### config.mk
export PLATFORM = asap7
export DESIGN_NAME = latch_bank_scheduler
export DESIGN_NICKNAME = d
export VERILOG_FILES = /design/src/rtl/latch_sched_pkg.sv /design/src/rtl/rr_arbiter.sv /design/src/rtl/latch_bank_scheduler.sv
export SDC_FILE = /design/constraint.sdc
export NUM_CORES = 1
export LEC_CHECK = 0
export BUFFER_PORTS_ARGS = -buffer_cell BUFx2_ASAP7_75t_R
export CORE_MARGIN = 1.5
export CORE_UTILIZATION = 51
export CORNER = TC
export CTS_CLUSTER_SIZE = 10
export DETAILED_ROUTE_END_ITERATION = 12
export PLACE_DENSITY_LB_ADDON = 0.05
export RECOVER_POWER = 100
export SYNTH_ARGS = -nofsm -noshare
export SYNTH_HDL_FRONTEND = slang
export SYNTH_HIERARCHICAL = 1
export SYNTH_MINIMUM_KEEP_SIZE = 0
export SYNTH_SLANG_ARGS = --single-unit
export TNS_END_PERCENT = 100
### constraint.sdc
# times in ps, capacitances in fF
create_clock -name Clk -period 330 [get_ports Clk]
set_clock_uncertainty 10 [all_clocks]
set_input_delay 16.5 -clock Clk [delete_from_list [all_inputs] [get_ports Clk]]
set_output_delay 16.5 -clock Clk [all_outputs]
set_load 0.5 [all_outputs]
### src/rtl/latch_sched_pkg.sv
// rtl/latch_sched_pkg.sv - shared types and helpers for the latch bank scheduler
package latch_sched_pkg;

  typedef enum logic [2:0] {IDLE, SETUP, STROBE, HOLD, DONE} state_t;

  function automatic int clog2(input int value);
    int r;
    r = 0;
    for (int v = 1; v < value; v = v * 2) r++;
    return r;
  endfunction

  function automatic int max3(input int a, input int b, input int c);
    int m;
    m = (a > b) ? a : b;
    return (m > c) ? m : c;
  endfunction

  // Every phase must last at least one cycle or D/En ordering around the latch breaks.
  function automatic bit cyc_params_ok(input int setup_cyc, input int strobe_cyc, input int hold_cyc);
    return (setup_cyc >= 1) && (strobe_cyc >= 1) && (hold_cyc >= 1);
  endfunction

endpackage

### src/rtl/rr_arbiter.sv
// rtl/rr_arbiter.sv - combinational round-robin pick starting at an external pointer
module rr_arbiter
  import latch_sched_pkg::*;
#(
  parameter int NREQ = 3,
  parameter int IW   = clog2(NREQ)
) (
  input  logic [NREQ-1:0] req,
  input  logic [IW-1:0]   ptr,
  output logic [NREQ-1:0] grant,
  output logic [IW-1:0]   idx,
  output logic            any
);

  int pos;

  // Scan offsets high to low so the smallest offset from ptr wins.
  always_comb begin
    grant = '0;
    idx   = '0;
    any   = 1'b0;
    pos   = 0;
    for (int off = NREQ - 1; off >= 0; off--) begin
      pos = int'(ptr) + off;
      if (pos >= NREQ) pos = pos - NREQ;
      if (req[pos]) begin
        grant      = '0;
        grant[pos] = 1'b1;
        idx        = IW'(pos);
        any        = 1'b1;
      end
    end
  end

endmodule

### src/rtl/latch_bank_scheduler.sv
// rtl/latch_bank_scheduler.sv - arbitrates writers onto a latch bank with setup/strobe/hold sequencing
module latch_bank_scheduler
  import latch_sched_pkg::*;
#(
  parameter int NREQ       = 3,
  parameter int DW         = 8,
  parameter int AW         = 2,
  parameter int SETUP_CYC  = 1,
  parameter int STROBE_CYC = 1,
  parameter int HOLD_CYC   = 1
) (
  input  logic                 Clk,
  input  logic                 Reset,
  input  logic [NREQ-1:0]      Req,
  input  logic [NREQ*AW-1:0]   Addr,
  input  logic [NREQ*DW-1:0]   Data,
  output logic [NREQ-1:0]      Gnt,
  output logic [NREQ-1:0]      Ack,
  output logic                 Busy,
  output logic [DW-1:0]        Lat_D,
  output logic [(2**AW)-1:0]   Lat_En
);

  localparam int IW  = clog2(NREQ);
  localparam int CW  = clog2(max3(SETUP_CYC, STROBE_CYC, HOLD_CYC)) + 1;
  localparam int NEL = 2 ** AW;

  if (!cyc_params_ok(SETUP_CYC, STROBE_CYC, HOLD_CYC)) begin : g_cyc_check
    $error("latch_bank_scheduler: SETUP_CYC, STROBE_CYC and HOLD_CYC must all be >= 1");
  end

  state_t          state;
  logic [IW-1:0]   ptr;
  logic [IW-1:0]   win;
  logic [AW-1:0]   addr_r;
  logic [CW-1:0]   cnt;

  logic [NREQ-1:0] pick_oh;
  logic [IW-1:0]   pick_idx;
  logic            pick_any;
  logic [AW-1:0]   sel_addr;
  logic [DW-1:0]   sel_data;
  logic [NEL-1:0]  en_oh;

  rr_arbiter #(.NREQ(NREQ), .IW(IW)) u_arb (
    .req   (Req),
    .ptr   (ptr),
    .grant (pick_oh),
    .idx   (pick_idx),
    .any   (pick_any)
  );

  always_comb begin
    sel_addr = '0;
    sel_data = '0;
    for (int i = 0; i < NREQ; i++) begin
      if (pick_oh[i]) begin
        sel_addr = Addr[i*AW +: AW];
        sel_data = Data[i*DW +: DW];
      end
    end
  end

  assign en_oh = NEL'(1) << addr_r;

  // Lat_D is written only on grant, so it stays stable across setup, strobe and hold.
  always_ff @(posedge Clk) begin
    if (Reset) begin
      state  <= IDLE;
      ptr    <= '0;
      win    <= '0;
      addr_r <= '0;
      cnt    <= '0;
      Gnt    <= '0;
      Ack    <= '0;
      Busy   <= 1'b0;
      Lat_D  <= '0;
      Lat_En <= '0;
    end else begin
      Ack <= '0;
      case (state)
        IDLE: begin
          if (pick_any) begin
            addr_r <= sel_addr;
            Lat_D  <= sel_data;
            Gnt    <= pick_oh;
            win    <= pick_idx;
            cnt    <= '0;
            Busy   <= 1'b1;
            state  <= SETUP;
          end
        end
        SETUP: begin
          if (cnt == CW'(SETUP_CYC - 1)) begin
            cnt    <= '0;
            Lat_En <= en_oh;
            state  <= STROBE;
          end else begin
            cnt <= cnt + 1'b1;
          end
        end
        STROBE: begin
          if (cnt == CW'(STROBE_CYC - 1)) begin
            cnt    <= '0;
            Lat_En <= '0;
            state  <= HOLD;
          end else begin
            cnt <= cnt + 1'b1;
          end
        end
        HOLD: begin
          if (cnt == CW'(HOLD_CYC - 1)) begin
            cnt   <= '0;
            Ack   <= Gnt;
            Gnt   <= '0;
            state <= DONE;
          end else begin
            cnt <= cnt + 1'b1;
          end
        end
        DONE: begin
          ptr   <= (win == IW'(NREQ - 1)) ? '0 : win + 1'b1;
          Busy  <= 1'b0;
          state <= IDLE;
        end
        default: state <= IDLE;
      endcase
    end
  end

endmodule

Word level (Yosys, flattened, before mapping):

Index checks and enable logic that the tools add are counted.

* register bits: 29
* input bits: 35
* output and inout port bits: 19
* logic and storage cells: 103

* add/subtract/negate cells: 7
* magnitude comparators: 9
* equal/unequal tests: 9
* shifts and indexed selects: 1
* multiplexer cells: 50
* bitwise logic cells: 1
* reduce and logical (&&, ||, !) cells: 16

Operators with widths (count)
* greater-or-equal comparator 32 x 1 -> 1 bit (second input constant): 3
* less-than comparator 32 x 4 -> 1 bit (second input constant): 3
* two-way mux 32 bit: 3
* greater-or-equal comparator 32 x 3 -> 1 bit (second input constant): 2
* subtractor 32 x 3 -> 32 bit (second input constant): 2
* two-way mux 3 bit: 9
* two-way mux 8 bit: 3
* two-way mux 1 bit: 15
* two-way mux 2 bit: 7
* one-hot mux 3 bit (4 select lines): 1
* two-way mux 4 bit: 2
* inequality test 2 bit (second input constant): 4
* one-hot mux 4 bit (2 select lines): 1
* nonzero test 2 bit: 4
* binary-select mux 1 bit (select 2 bit): 3
* demux 1 bit (select 2 bit): 3
* equality test 3 x 2 -> 1 bit (second input constant): 2
* one-hot mux 3 bit (2 select lines): 1
* AND reduction 2 bit: 3
* AND reduction 3 bit: 2
* OR reduction 3 bit: 2
* one-hot mux 1 bit (2 select lines): 2
* AND reduction 4 bit: 1
* left shift 1 x 2 -> 4 bit (first input constant): 1
* 12 further kinds: 14

Depth between registers and ports, before layout:

Gate-level depths: netlist of run 1.

* depth in word-level cells: 13
* mapped depth: 8
* mapped depth without buffers: 7

By module:

The synthesis of run 1 kept the hierarchy.

By module, submodules not included
* latch_bank_scheduler: instances 1, cells each 160, area each 20.310 sq um, seq. area each 8.165 sq um
* rr_arbiter: instances 1, cells each 15, area each 1.487 sq um, seq. area each 0.000 sq um

Least setup slack after synthesis of run 1:

No wires, ideal clock.

* path kind: reg2reg
* start: register ptr[0]
* end: register Lat_D[5]
* library setup time: 6.5 ps
* data arrival time: 239.7 ps
* required time: 313.5 ps
* path slack: 73.8 ps
* stages on the path, launching flop included: 9
* path buffers: 1
* period minus slack after synthesis: 256.2 ps
* cell sequence: DFFHQNx1 > INVx1 > INVx3 > AO22x2 > OA21x2 > BUFx2 > AO21x1 > AO21x1 > AO32x2

* elaborated cells on any way between the ends: 45
* those cells by class: add/sub: 5; order compare: 9; mux: 27; reduce/logical: 4

RTL lines
* start: declaration: line latch_bank_scheduler.sv:33 `logic [IW-1:0] ptr;`
* start signal: assignment: line latch_bank_scheduler.sv:122 `ptr <= (win == IW'(NREQ - 1)) ? '0 : win + 1'b1;`
* adder 2 x 2 -> 3 bit: line rr_arbiter.sv:24 `pos = int'(ptr) + off;`
* subtractor 32 x 3 -> 32 bit / greater-or-equal comparator 32 x 3 -> 1 bit (equally long branches): line rr_arbiter.sv:25 `if (pos >= NREQ) pos = pos - NREQ;`
* two-way mux 32 bit: line rr_arbiter.sv:25
* greater-or-equal comparator 32 x 1 -> 1 bit (implied by the code) / less-than comparator 32 x 4 -> 1 bit (equally long branches): line rr_arbiter.sv:28 `grant[pos] = 1'b1;`
* logical AND 1 bit (implied by the code): line rr_arbiter.sv:28
* two-way mux 1 bit (implied by the code): line rr_arbiter.sv:28
* demux 1 bit (select 2 bit): line rr_arbiter.sv:28
* two-way mux 3 bit (2 in a row): line rr_arbiter.sv:26 `if (req[pos]) begin`
* two-way mux 3 bit *: line rr_arbiter.sv:26
* net pick_oh[2]: line latch_bank_scheduler.sv:38 `logic [NREQ-1:0] pick_oh;`
* two-way mux 8 bit *: line latch_bank_scheduler.sv:57 `if (pick_oh[i]) begin`
* end signal: assignment: line latch_bank_scheduler.sv:85 `Lat_D <= sel_data;`
* end: declaration: line latch_bank_scheduler.sv:20 `output logic [DW-1:0] Lat_D,`

The timed path passes the listed nets; every way through them passes the cells marked *. The select of a mux whose other input is x is not followed.
A chain may end at the register's enable or synchronous reset.

Final worst setup path of run 1:

* start: register ptr[0]
* end: register Lat_D[4]

* elaborated cells on any way between the ends: 45
* those cells by class: add/sub: 5; order compare: 9; mux: 27; reduce/logical: 4

RTL lines (line)
* adder 2 x 2 -> 3 bit: rr_arbiter.sv:24
* subtractor 32 x 3 -> 32 bit / greater-or-equal comparator 32 x 3 -> 1 bit (equally long branches): rr_arbiter.sv:25
* two-way mux 32 bit: rr_arbiter.sv:25
* greater-or-equal comparator 32 x 1 -> 1 bit (implied by the code) / less-than comparator 32 x 4 -> 1 bit (equally long branches): rr_arbiter.sv:28
* logical AND 1 bit (implied by the code): rr_arbiter.sv:28
* two-way mux 1 bit (implied by the code): rr_arbiter.sv:28
* demux 1 bit (select 2 bit): rr_arbiter.sv:28
* two-way mux 3 bit (2 in a row): rr_arbiter.sv:26
* two-way mux 3 bit *: rr_arbiter.sv:26
* net pick_oh[1]: latch_bank_scheduler.sv:38
* two-way mux 8 bit * (2 in a row): latch_bank_scheduler.sv:57

Marked as above.

==> flow_metrics.py, run 1 <==
metrics = {
    "run_status": {
        "status": "finished clean",
    },
    "timing": {
        "tightest_slew_ps": 179,
        "min_period_ps": 287,
        "fmax_mhz": 3490,
        "slew_headroom_pct": 44.1,
        "post-route-period-util_pct": 86.9,
        "setup_tns_ps": 0,
        "rsz0062_at_grt": "no",
        "setup_viol": 0,
        "slew_viol_final": 0,
        "hold_violations": 0,
    },
    "place": {
        "port_buffers": 53,
        "gp_congestion": 0.537,
        "dpl.hpwl_um": 383,
    },
    "logic_synthesis": {
        "yosysMostFrequentCell": "INVx1",
        "synth_top_cell_area_share_pct": 37.5,
        "synth_nets": 210,
        "avgSynthCellArea_um2": 0.125,
        "yosys_register_bits": 28,
        "synth_flop_cell": "DFFHQNx1",
        "yosysTopAreaCell": "DFFHQNx1",
        "netlist_top_cells_count": "33 x INVx1, 28 x DFFHQNx1, 21 x AO21x1",
        "ys_seq_area_share_pct": 37.5,
        "synth_cells": 175,
        "syn_area_um2": 21.8,
        "ys.warnings.count": 33,
        "async_flop_share_pct": 0,
        "ys_types": 28,
        "synth_area_leaders": "DFFHQNx1 37%, OA211x2 9.6%, AO21x1 8.4%",
    },
    "detailed_routing": {
        "wl_um": 502,
        "wl_per_cell_um": 1.73,
        "drt_iter0_markers": 81,
        "vias": 1829,
        "wirelength_m2_um": 182,
        "via_per_inst": 6.31,
        "wl_m4_um": 50,
        "drtPass1Iterations": 2,
        "drc_errors": 0,
        "postRouteAntennaNets": 0,
        "dr_wl_m3_um": 251,
    },
    "power_and_ir_drop": {
        "internal-power_mw": 0.171,
        "powerDensity_nw_per_um2": 8670,
        "swShare_pct": 29.3,
        "clockPowerShare_pct": 17.5,
        "switchingPower_mw": 0.0707,
        "leakagePower_nw": 23.9,
        "total_power_mw": 0.242,
        "combPwrFrac_pct": 32.2,
        "peakVddDrop_mv": 3.27,
        "p_seq_share_pct": 50.3,
    },
    "layout": {
        "area.sequential_um2": 8.16,
        "fillers": 222,
        "multi_input_area_um2": 10.6,
        "fin_nets": 280,
        "antenna_cells": 0,
        "drive_gt1_share_pct": 54.5,
        "area_growth_pct": 27.8,
    },
    "clocking": {
        "clock_sinks": 28,
        "root_buffer": "BUFx2",
        "cts.reportedPaths.clkPinSlew_ps": 50,
        "cts_buffers": 3,
        "cts_max_level": 1,
        "cts_tree": "built",
        "clock_latency_ps": 53,
        "clock_path_buffers": 2,
    },
    "critical_path": {
        "critical_path_peak_fanout": 11,
        "rr_startpoint": "ptr[0]",
        "cp_data_required_time_ps": 360,
        "critPathLaunch": "ptr[0]",
        "cp.arrival_ps": 316,
        "critical_path_class": "reg -> reg",
        "end_kind": "flip-flop",
        "cp-start-kind": "flip-flop",
    },
    "floorplan": {
        "dieArea_um2": 91.0,
        "dieHeight_um": 9.54,
        "std_cell_rows": 23,
        "coreArea_um2": 40.2,
        "ioPinCount": 54,
        "initial_core_util_pct": 54.2,
        "die_w_um": 9.54,
    },
    "global_routing": {
        "gr-total-overflow": 0,
        "grt_pass1_vias": 1777,
        "grtUsageTotal_pct": 6.69,
        "grt_max_degree": 34,
        "grt_pass1_wl_um": 789,
    },
    "hold_path": {
        "min_path_type": "in -> reg",
        "min_from": "Addr[2]",
    },
    "flow_run": {
        "max_cap_violations": 0,
    },
}
==> final timing paths <==
kind          endpoint  slack [ps]  depth (start not counted)
min reg2reg     Ack[2]          44                          1
max           Lat_D[4]          43                          9
max reg2reg   Lat_D[4]          43                          9
min          addr_r[0]           2                          4
==> worst max-delay path, stage by stage (launching register included) <==
cell	delay, ps
DFFHQNx1	58
INVx1	23
INVx3	14
AO21x1	24
AOI221x1	23
BUFx2	40
AO21x1	23
AO21x1	15
BUFx2	17
AO32x1	23
==> placed cells by master (no fill, tap or decap), types with 4 or more instances in the layout <==
master,synthesis,layout
INVx1,33,33
OA211x2,18,18
AND3x1,5,5
AO32x2,4,4
OR2x4,5,5
AO32x1,10,10
AND2x2,10,10
OA21x2,4,4
AO21x1,21,21
BUFx2,8,80
DFFHQNx1,28,28
==> registers in the layout (all words and copies together), names as in the netlist <==
| signal | flops |
|---|---|
| Gnt | 3 |
| Lat_D | 8 |
| Lat_En | 4 |
| ptr | 2 |
| addr_r | 2 |
| Ack | 3 |
| state | 3 |
| win | 2 |
| Busy | 1 |
==> power groups by stage <==
stage	Combinational [mW]	Sequential [mW]	Clock, mW
finish	0.0778	0.122	0.0422
global route	0.0816	0.122	0.0460
CTS	0.0754	0.122	0.0425
detailed placement	0.0723	0.126	0
global placement	0.0712	0.126	0
floorplan	0.0604	0.123	0
==> area by class of cell <==
class                      count  share of cell area [%]
clock inverter                 1                   0.262
timing repair buffer          78                    20.5
inverter                      37                    6.17
clock buffer                   3                   0.785
multi-input combinational     97                    38.2
tap                           46                    4.81
sequential                    28                    29.3
==> per-stage QoR <==
stage / setup WS, ps / cells / area, um^2 / hold slack (ps) / utilization, %
final: 43.4 / 290 / 27.9 / 1.51 / 69.2
after global routing: 32.9 / 290 / 27.9 / 0.293 / 69.2
after CTS: 57.4 / 280 / 27.2 / 0.446 / 67.5
after detailed placement: 64.1 / 263 / 25.9 / 25.4 / 64.4
after global placement: 69.1 / 263 / 25.9 / 23.9 / 64.4
after floorplan: 73.8 / 175 / 21.8 / 2.97 / -
==> what timing repair did <==
action / CTS / global route
setup buffers: 0 / 0
endpoints found under the hold margin: 15 / 6
hold buffers: 13 / 10
resized for setup: 0 / 0
==> per-layer routing <==
| metal | GRT usage [%] | part of all wire [%] |
|---|---|---|
| M7 | 0 | 0 |
| M6 | 0 | 0 |
| M5 | 1.94 | 3.6 |
| M4 | 3.06 | 10 |
| M3 | 13.9 | 50 |
| M2 | 13.6 | 36 |
==> cells by family after synthesis <==
| kind of cell | Yosys count | synth area share [%] |
|---|---|---|
| buf+inv | 50 | 13.6 |
| compound gates | 64 | 33.9 |
| xor+xnor | 1 | 0.736 |
| simple gates | 32 | 14.2 |
| flops | 28 | 37.5 |
(Power assumes the default switching activity.)
==> run 2: changes to the inputs <==
--- a/config.mk
+++ b/config.mk
@@ -9,10 +9,12 @@
 export CORE_MARGIN = 1.5
 export CORE_UTILIZATION = 51
 export CORNER = TC
+export CTS_CLUSTER_DIAMETER = 40
 export CTS_CLUSTER_SIZE = 10
 export DETAILED_ROUTE_END_ITERATION = 12
 export PLACE_DENSITY_LB_ADDON = 0.05
 export RECOVER_POWER = 100
+export REMOVE_ABC_BUFFERS = 1
 export SYNTH_ARGS = -nofsm -noshare
 export SYNTH_HDL_FRONTEND = slang
 export SYNTH_HIERARCHICAL = 1
==> flow_metrics.py, run 2 (synthesized netlist as in run 1, its figures left out) <==
metrics = {
    "critical_path": {
        "end_kind": "flip-flop",
        "cp.arrival_ps": 343,
        "cp_common_cell": "INVx1",
        "critPathMaxStageDelay_ps": 57,
        "rr_startpoint": "ptr[0]",
        "critical_path_class": "reg -> reg",
        "cp_slowest_cell": "DFFHQNx1",
        "crit_chain": "INVx1 -> INVx3 -> AO22x1 -> OA21x2 -> INVx1 -> OA211x2 -> AO32x1 -> BUFx2",
        "critical_path_peak_fanout": 13,
        "cp_data_required_time_ps": 363,
        "cp-start-kind": "flip-flop",
        "critPathLaunch": "ptr[0]",
    },
    "floorplan": {
        "dieHeight_um": 9.54,
        "ioPinCount": 54,
        "initial_core_util_pct": 54.2,
        "std_cell_rows": 23,
        "die_w_um": 9.54,
        "dieArea_um2": 91.0,
        "coreArea_um2": 40.2,
    },
    "place": {
        "gp_congestion": 0.546,
        "port_buffers": 53,
        "dpl.hpwl_um": 381,
        "place_ws_ps": 39.4,
    },
    "power_and_ir_drop": {
        "peakVddDrop_mv": 2.85,
        "powerDensity_nw_per_um2": 8690,
        "leakagePower_nw": 23.6,
        "total_power_mw": 0.240,
    },
    "detailed_routing": {
        "drc_errors": 0,
        "wl_m4_um": 58,
        "wl_um": 497,
        "highest_layer": "M5",
        "wl_per_cell_um": 1.73,
        "drtPass1Iterations": 2,
        "postRouteAntennaNets": 0,
        "dr_wl_m3_um": 242,
        "wirelength_m2_um": 172,
        "vias": 1830,
        "drt_iter0_markers": 42,
        "via_per_inst": 6.38,
    },
    "global_routing": {
        "grt_pass1_vias": 1818,
        "grt_max_degree": 34,
        "grt_pass1_wl_um": 787,
        "grtUsageTotal_pct": 6.72,
        "gr-total-overflow": 0,
    },
    "timing": {
        "tightest_slew_ps": 181,
        "setup_viol": 0,
        "setup_slack_ps": 20.2,
        "slew_viol_final": 0,
        "min_period_ps": 310,
        "post-route-period-util_pct": 93.9,
        "fmax_mhz": 3230,
        "setup_tns_ps": 0,
        "rsz0062_at_grt": "no",
        "slew_headroom_pct": 43.4,
        "hold_violations": 0,
    },
    "layout": {
        "fillers": 241,
        "reg.largest.list": "Lat_D: 8 flops, Lat_En: 4 flops",
        "area_growth_pct": 26.8,
        "antenna_cells": 0,
        "fin_nets": 277,
        "top_register": "Lat_D",
        "final_common_cell": "BUFx2",
        "drive_gt1_share_pct": 53.5,
        "mostFrequentLayoutCells": "77 x BUFx2, 33 x INVx1, 28 x DFFHQNx1",
        "largest_reg_flops": 8,
    },
    "clocking": {
        "cts.reportedPaths.clkPinSlew_ps": 48,
        "root_buffer": "BUFx2",
        "cts_tree": "built",
        "clock_path_buffers": 2,
        "clock_latency_ps": 52,
        "clock_sinks": 28,
        "cts_buffers": 3,
        "cts_max_level": 1,
    },
    "flow_run": {
        "max_cap_violations": 0,
    },
    "run_status": {
        "status": "finished clean",
    },
    "hold_path": {
        "min_from": "Addr[2]",
        "min_path_type": "in -> reg",
    },
}
-- run 2: changes by cell type in the layout (fill, tap and decap cells not counted) --
cell	change
AO22x1	+1
AO22x2	-1
BUFx2	-3
-- run 2: what timing repair did --
item,CTS,global route
setup buffers,0,0
hold buffers,14,7
hold endpoints to repair,14,5
resized for setup,0,0
-- run 2: final timing paths --
| check | to | slack [ps] | depth (start not counted) |
|---|---|---|---|
| worst max-delay path | Lat_D[4] | 20 | 8 |
| worst min-delay path | addr_r[0] | 1 | 4 |
| worst max register to register | Lat_D[4] | 20 | 8 |
| worst min register to register | Ack[2] | 44 | 1 |
-- run 2: per-stage QoR --
stage / util, % / hold slack (ps) / cell area (um^2) / instances
floorplan: - / 2.97 / 20.5 / 162
global placement: 64.2 / 23.9 / 25.8 / 262
detailed placement: 64.2 / 24.4 / 25.8 / 262
CTS: 67.5 / 0.0401 / 27.1 / 280
global route: 68.7 / 0.588 / 27.6 / 287
finish: 68.7 / 1.27 / 27.6 / 287
-- run 2: cell type report --
type | count | area (um^2) | share of cell area [%]
Multi-Input combinational cell | 97 | 10.6 | 38.5
Sequential cell | 28 | 8.16 | 29.6
Timing Repair Buffer | 75 | 5.48 | 19.8
Inverter | 37 | 1.72 | 6.23
Tap cell | 46 | 1.34 | 4.85
Clock buffer | 3 | 0.219 | 0.792
Clock inverter | 1 | 0.0729 | 0.264
-- run 2: worst max-delay path, delay by kind of cell, from the launching register on --
kind / cells / cell delay, ps
AO/OA/AOI/OAI: 4 / 130
buffers and inverters: 4 / 99
flip-flops: 1 / 57
-- run 2: report_power, final --
part | internal, mW | switching, mW | total (mW)
Clock | 0.0108 | 0.0308 | 0.0416
Sequential | 0.115 | 0.00671 | 0.121
Combinational | 0.0447 | 0.0323 | 0.0770
Total | 0.170 | 0.0697 | 0.240
-- run 2: per-layer routing --
layer	vias to the layer above	track usage (%)
M1	742	-
M2	938	12.8
M3	122	14.2
M4	28	3.15
M5	0	2.46
M6	0	0
M7	-	0
==> run 3: changes to the inputs <==
--- a/config.mk
+++ b/config.mk
@@ -12,6 +12,7 @@
 export CTS_CLUSTER_DIAMETER = 40
 export CTS_CLUSTER_SIZE = 10
 export DETAILED_ROUTE_END_ITERATION = 12
+export HOLD_SLACK_MARGIN = 3.0
 export PLACE_DENSITY_LB_ADDON = 0.05
 export RECOVER_POWER = 100
 export REMOVE_ABC_BUFFERS = 1
==> flow_metrics.py, run 3 (synthesized netlist as in run 1, its figures left out) <==
metrics = {
    "layout": {
        "top_register": "Lat_D",
        "final_common_cell": "BUFx2",
        "largest_reg_flops": 8,
        "fillers": 244,
        "final_core_util_pct": 69.6,
        "fin_cells": 292,
        "antenna_cells": 0,
        "reg.largest.list": "Lat_D: 8 flops, Lat_En: 4 flops",
        "drive_gt1_share_pct": 54.5,
        "fin_nets": 282,
        "mostFrequentLayoutCells": "82 x BUFx2, 33 x INVx1, 28 x DFFHQNx1",
        "area_growth_pct": 28.4,
    },
    "power_and_ir_drop": {
        "leakagePower_nw": 24.2,
        "peakVddDrop_mv": 2.86,
        "total_power_mw": 0.242,
        "powerDensity_nw_per_um2": 8650,
    },
    "timing": {
        "rsz0062_at_grt": "no",
        "hold_violations": 0,
        "post-route-period-util_pct": 95.5,
        "setup_tns_ps": 0,
        "slew_headroom_pct": 42.9,
        "setup_viol": 0,
        "min_period_ps": 315,
        "tightest_slew_ps": 183,
        "slew_viol_final": 0,
        "fmax_mhz": 3170,
    },
    "detailed_routing": {
        "drtPass1Iterations": 3,
        "drt_iter0_markers": 35,
        "wl_per_cell_um": 1.73,
        "postRouteAntennaNets": 0,
        "via_per_inst": 6.35,
        "wl_um": 505,
        "drc_errors": 0,
        "vias": 1854,
    },
    "place": {
        "placedCellCount": 262,
        "dpl.hpwl_um": 381,
        "port_buffers": 53,
        "gp_congestion": 0.546,
    },
    "clocking": {
        "cts_tree": "built",
        "clock_sinks": 28,
        "postCtsSetupRepairBufs": 0,
        "cts_max_level": 1,
        "clock_path_buffers": 2,
        "root_buffer": "BUFx2",
        "clock_latency_ps": 52,
        "cts_buffers": 3,
        "cts.reportedPaths.clkPinSlew_ps": 47,
    },
    "floorplan": {
        "std_cell_rows": 23,
        "die_w_um": 9.54,
        "dieArea_um2": 91.0,
        "initial_core_util_pct": 54.2,
        "dieHeight_um": 9.54,
        "coreArea_um2": 40.2,
        "ioPinCount": 54,
    },
    "global_routing": {
        "grt_max_degree": 34,
        "grt_pass1_wl_um": 795,
        "grt_pass1_vias": 1853,
        "grtUsageTotal_pct": 6.79,
        "gr-total-overflow": 0,
    },
    "hold_path": {
        "min_path_type": "in -> reg",
    },
    "critical_path": {
        "critical_path_peak_fanout": 13,
        "end_kind": "flip-flop",
        "regToRegSetupSlack_ps": 15,
        "cp.arrival_ps": 348,
        "critical_path_class": "reg -> reg",
        "cp-start-kind": "flip-flop",
        "cp_data_required_time_ps": 363,
    },
    "flow_run": {
        "max_cap_violations": 0,
    },
    "run_status": {
        "status": "finished clean",
    },
}
## run 3: final timing paths
check | from | endpoint | cells past startpoint
max reg2reg | ptr[0] | Lat_D[5] | 8
min | Addr[3] | addr_r[1] | 4
min reg2reg | Gnt[2] | Ack[2] | 1
max | ptr[0] | Lat_D[5] | 8
## run 3: worst max-delay path, cell delays in order, from the launching register on
cell and delay (ps):
DFFHQNx1 57, INVx1 24, INVx3 13, AO22x1 27
OA21x2 40, INVx1 45, OA211x2 40, AO32x2 27
BUFx2 19
## run 3: per-stage QoR
| step | worst slack (ps) | hold slack, ps | instance area [um^2] |
|---|---|---|---|
| 2_1_floorplan | 41.2 | 2.97 | 20.5 |
| 5_1_grt | 4.30 | 3.40 | 28.0 |
| 3_3_place_gp | 43.9 | 23.9 | 25.8 |
| 4_1_cts | 19.5 | 3.25 | 27.7 |
| 6_report | 15.0 | 5.07 | 28.0 |
| 3_5_place_dp | 39.4 | 24.4 | 25.8 |
## run 3: layout make-up
type	count	area, um^2	share of cell area, %
Tap cell	46	1.34	4.79
Clock buffer	3	0.219	0.781
Multi-Input combinational cell	97	10.6	38.0
Sequential cell	28	8.16	29.2
Inverter	37	1.72	6.15
Timing Repair Buffer	80	5.85	20.9
Clock inverter	1	0.0729	0.260
## run 3: timing repair
| item | in CTS | in global routing |
|---|---|---|
| hold buffers | 21 | 5 |
| hold endpoints to repair | 15 | 3 |
| gates resized for setup | 0 | 0 |
## run 3: metal layers
metal | wire (um) | GRT usage, %
M2 | 173 | 12.9
M3 | 247 | 14.4
M4 | 59 | 3.10
M5 | 24 | 2.55
M6 | 0 | 0
M7 | 0 | 0
## run 3: where the power goes
part	switching (mW)	internal (mW)
Combinational	0.0329	0.0462
Clock	0.0306	0.0108
Sequential	0.00677	0.115
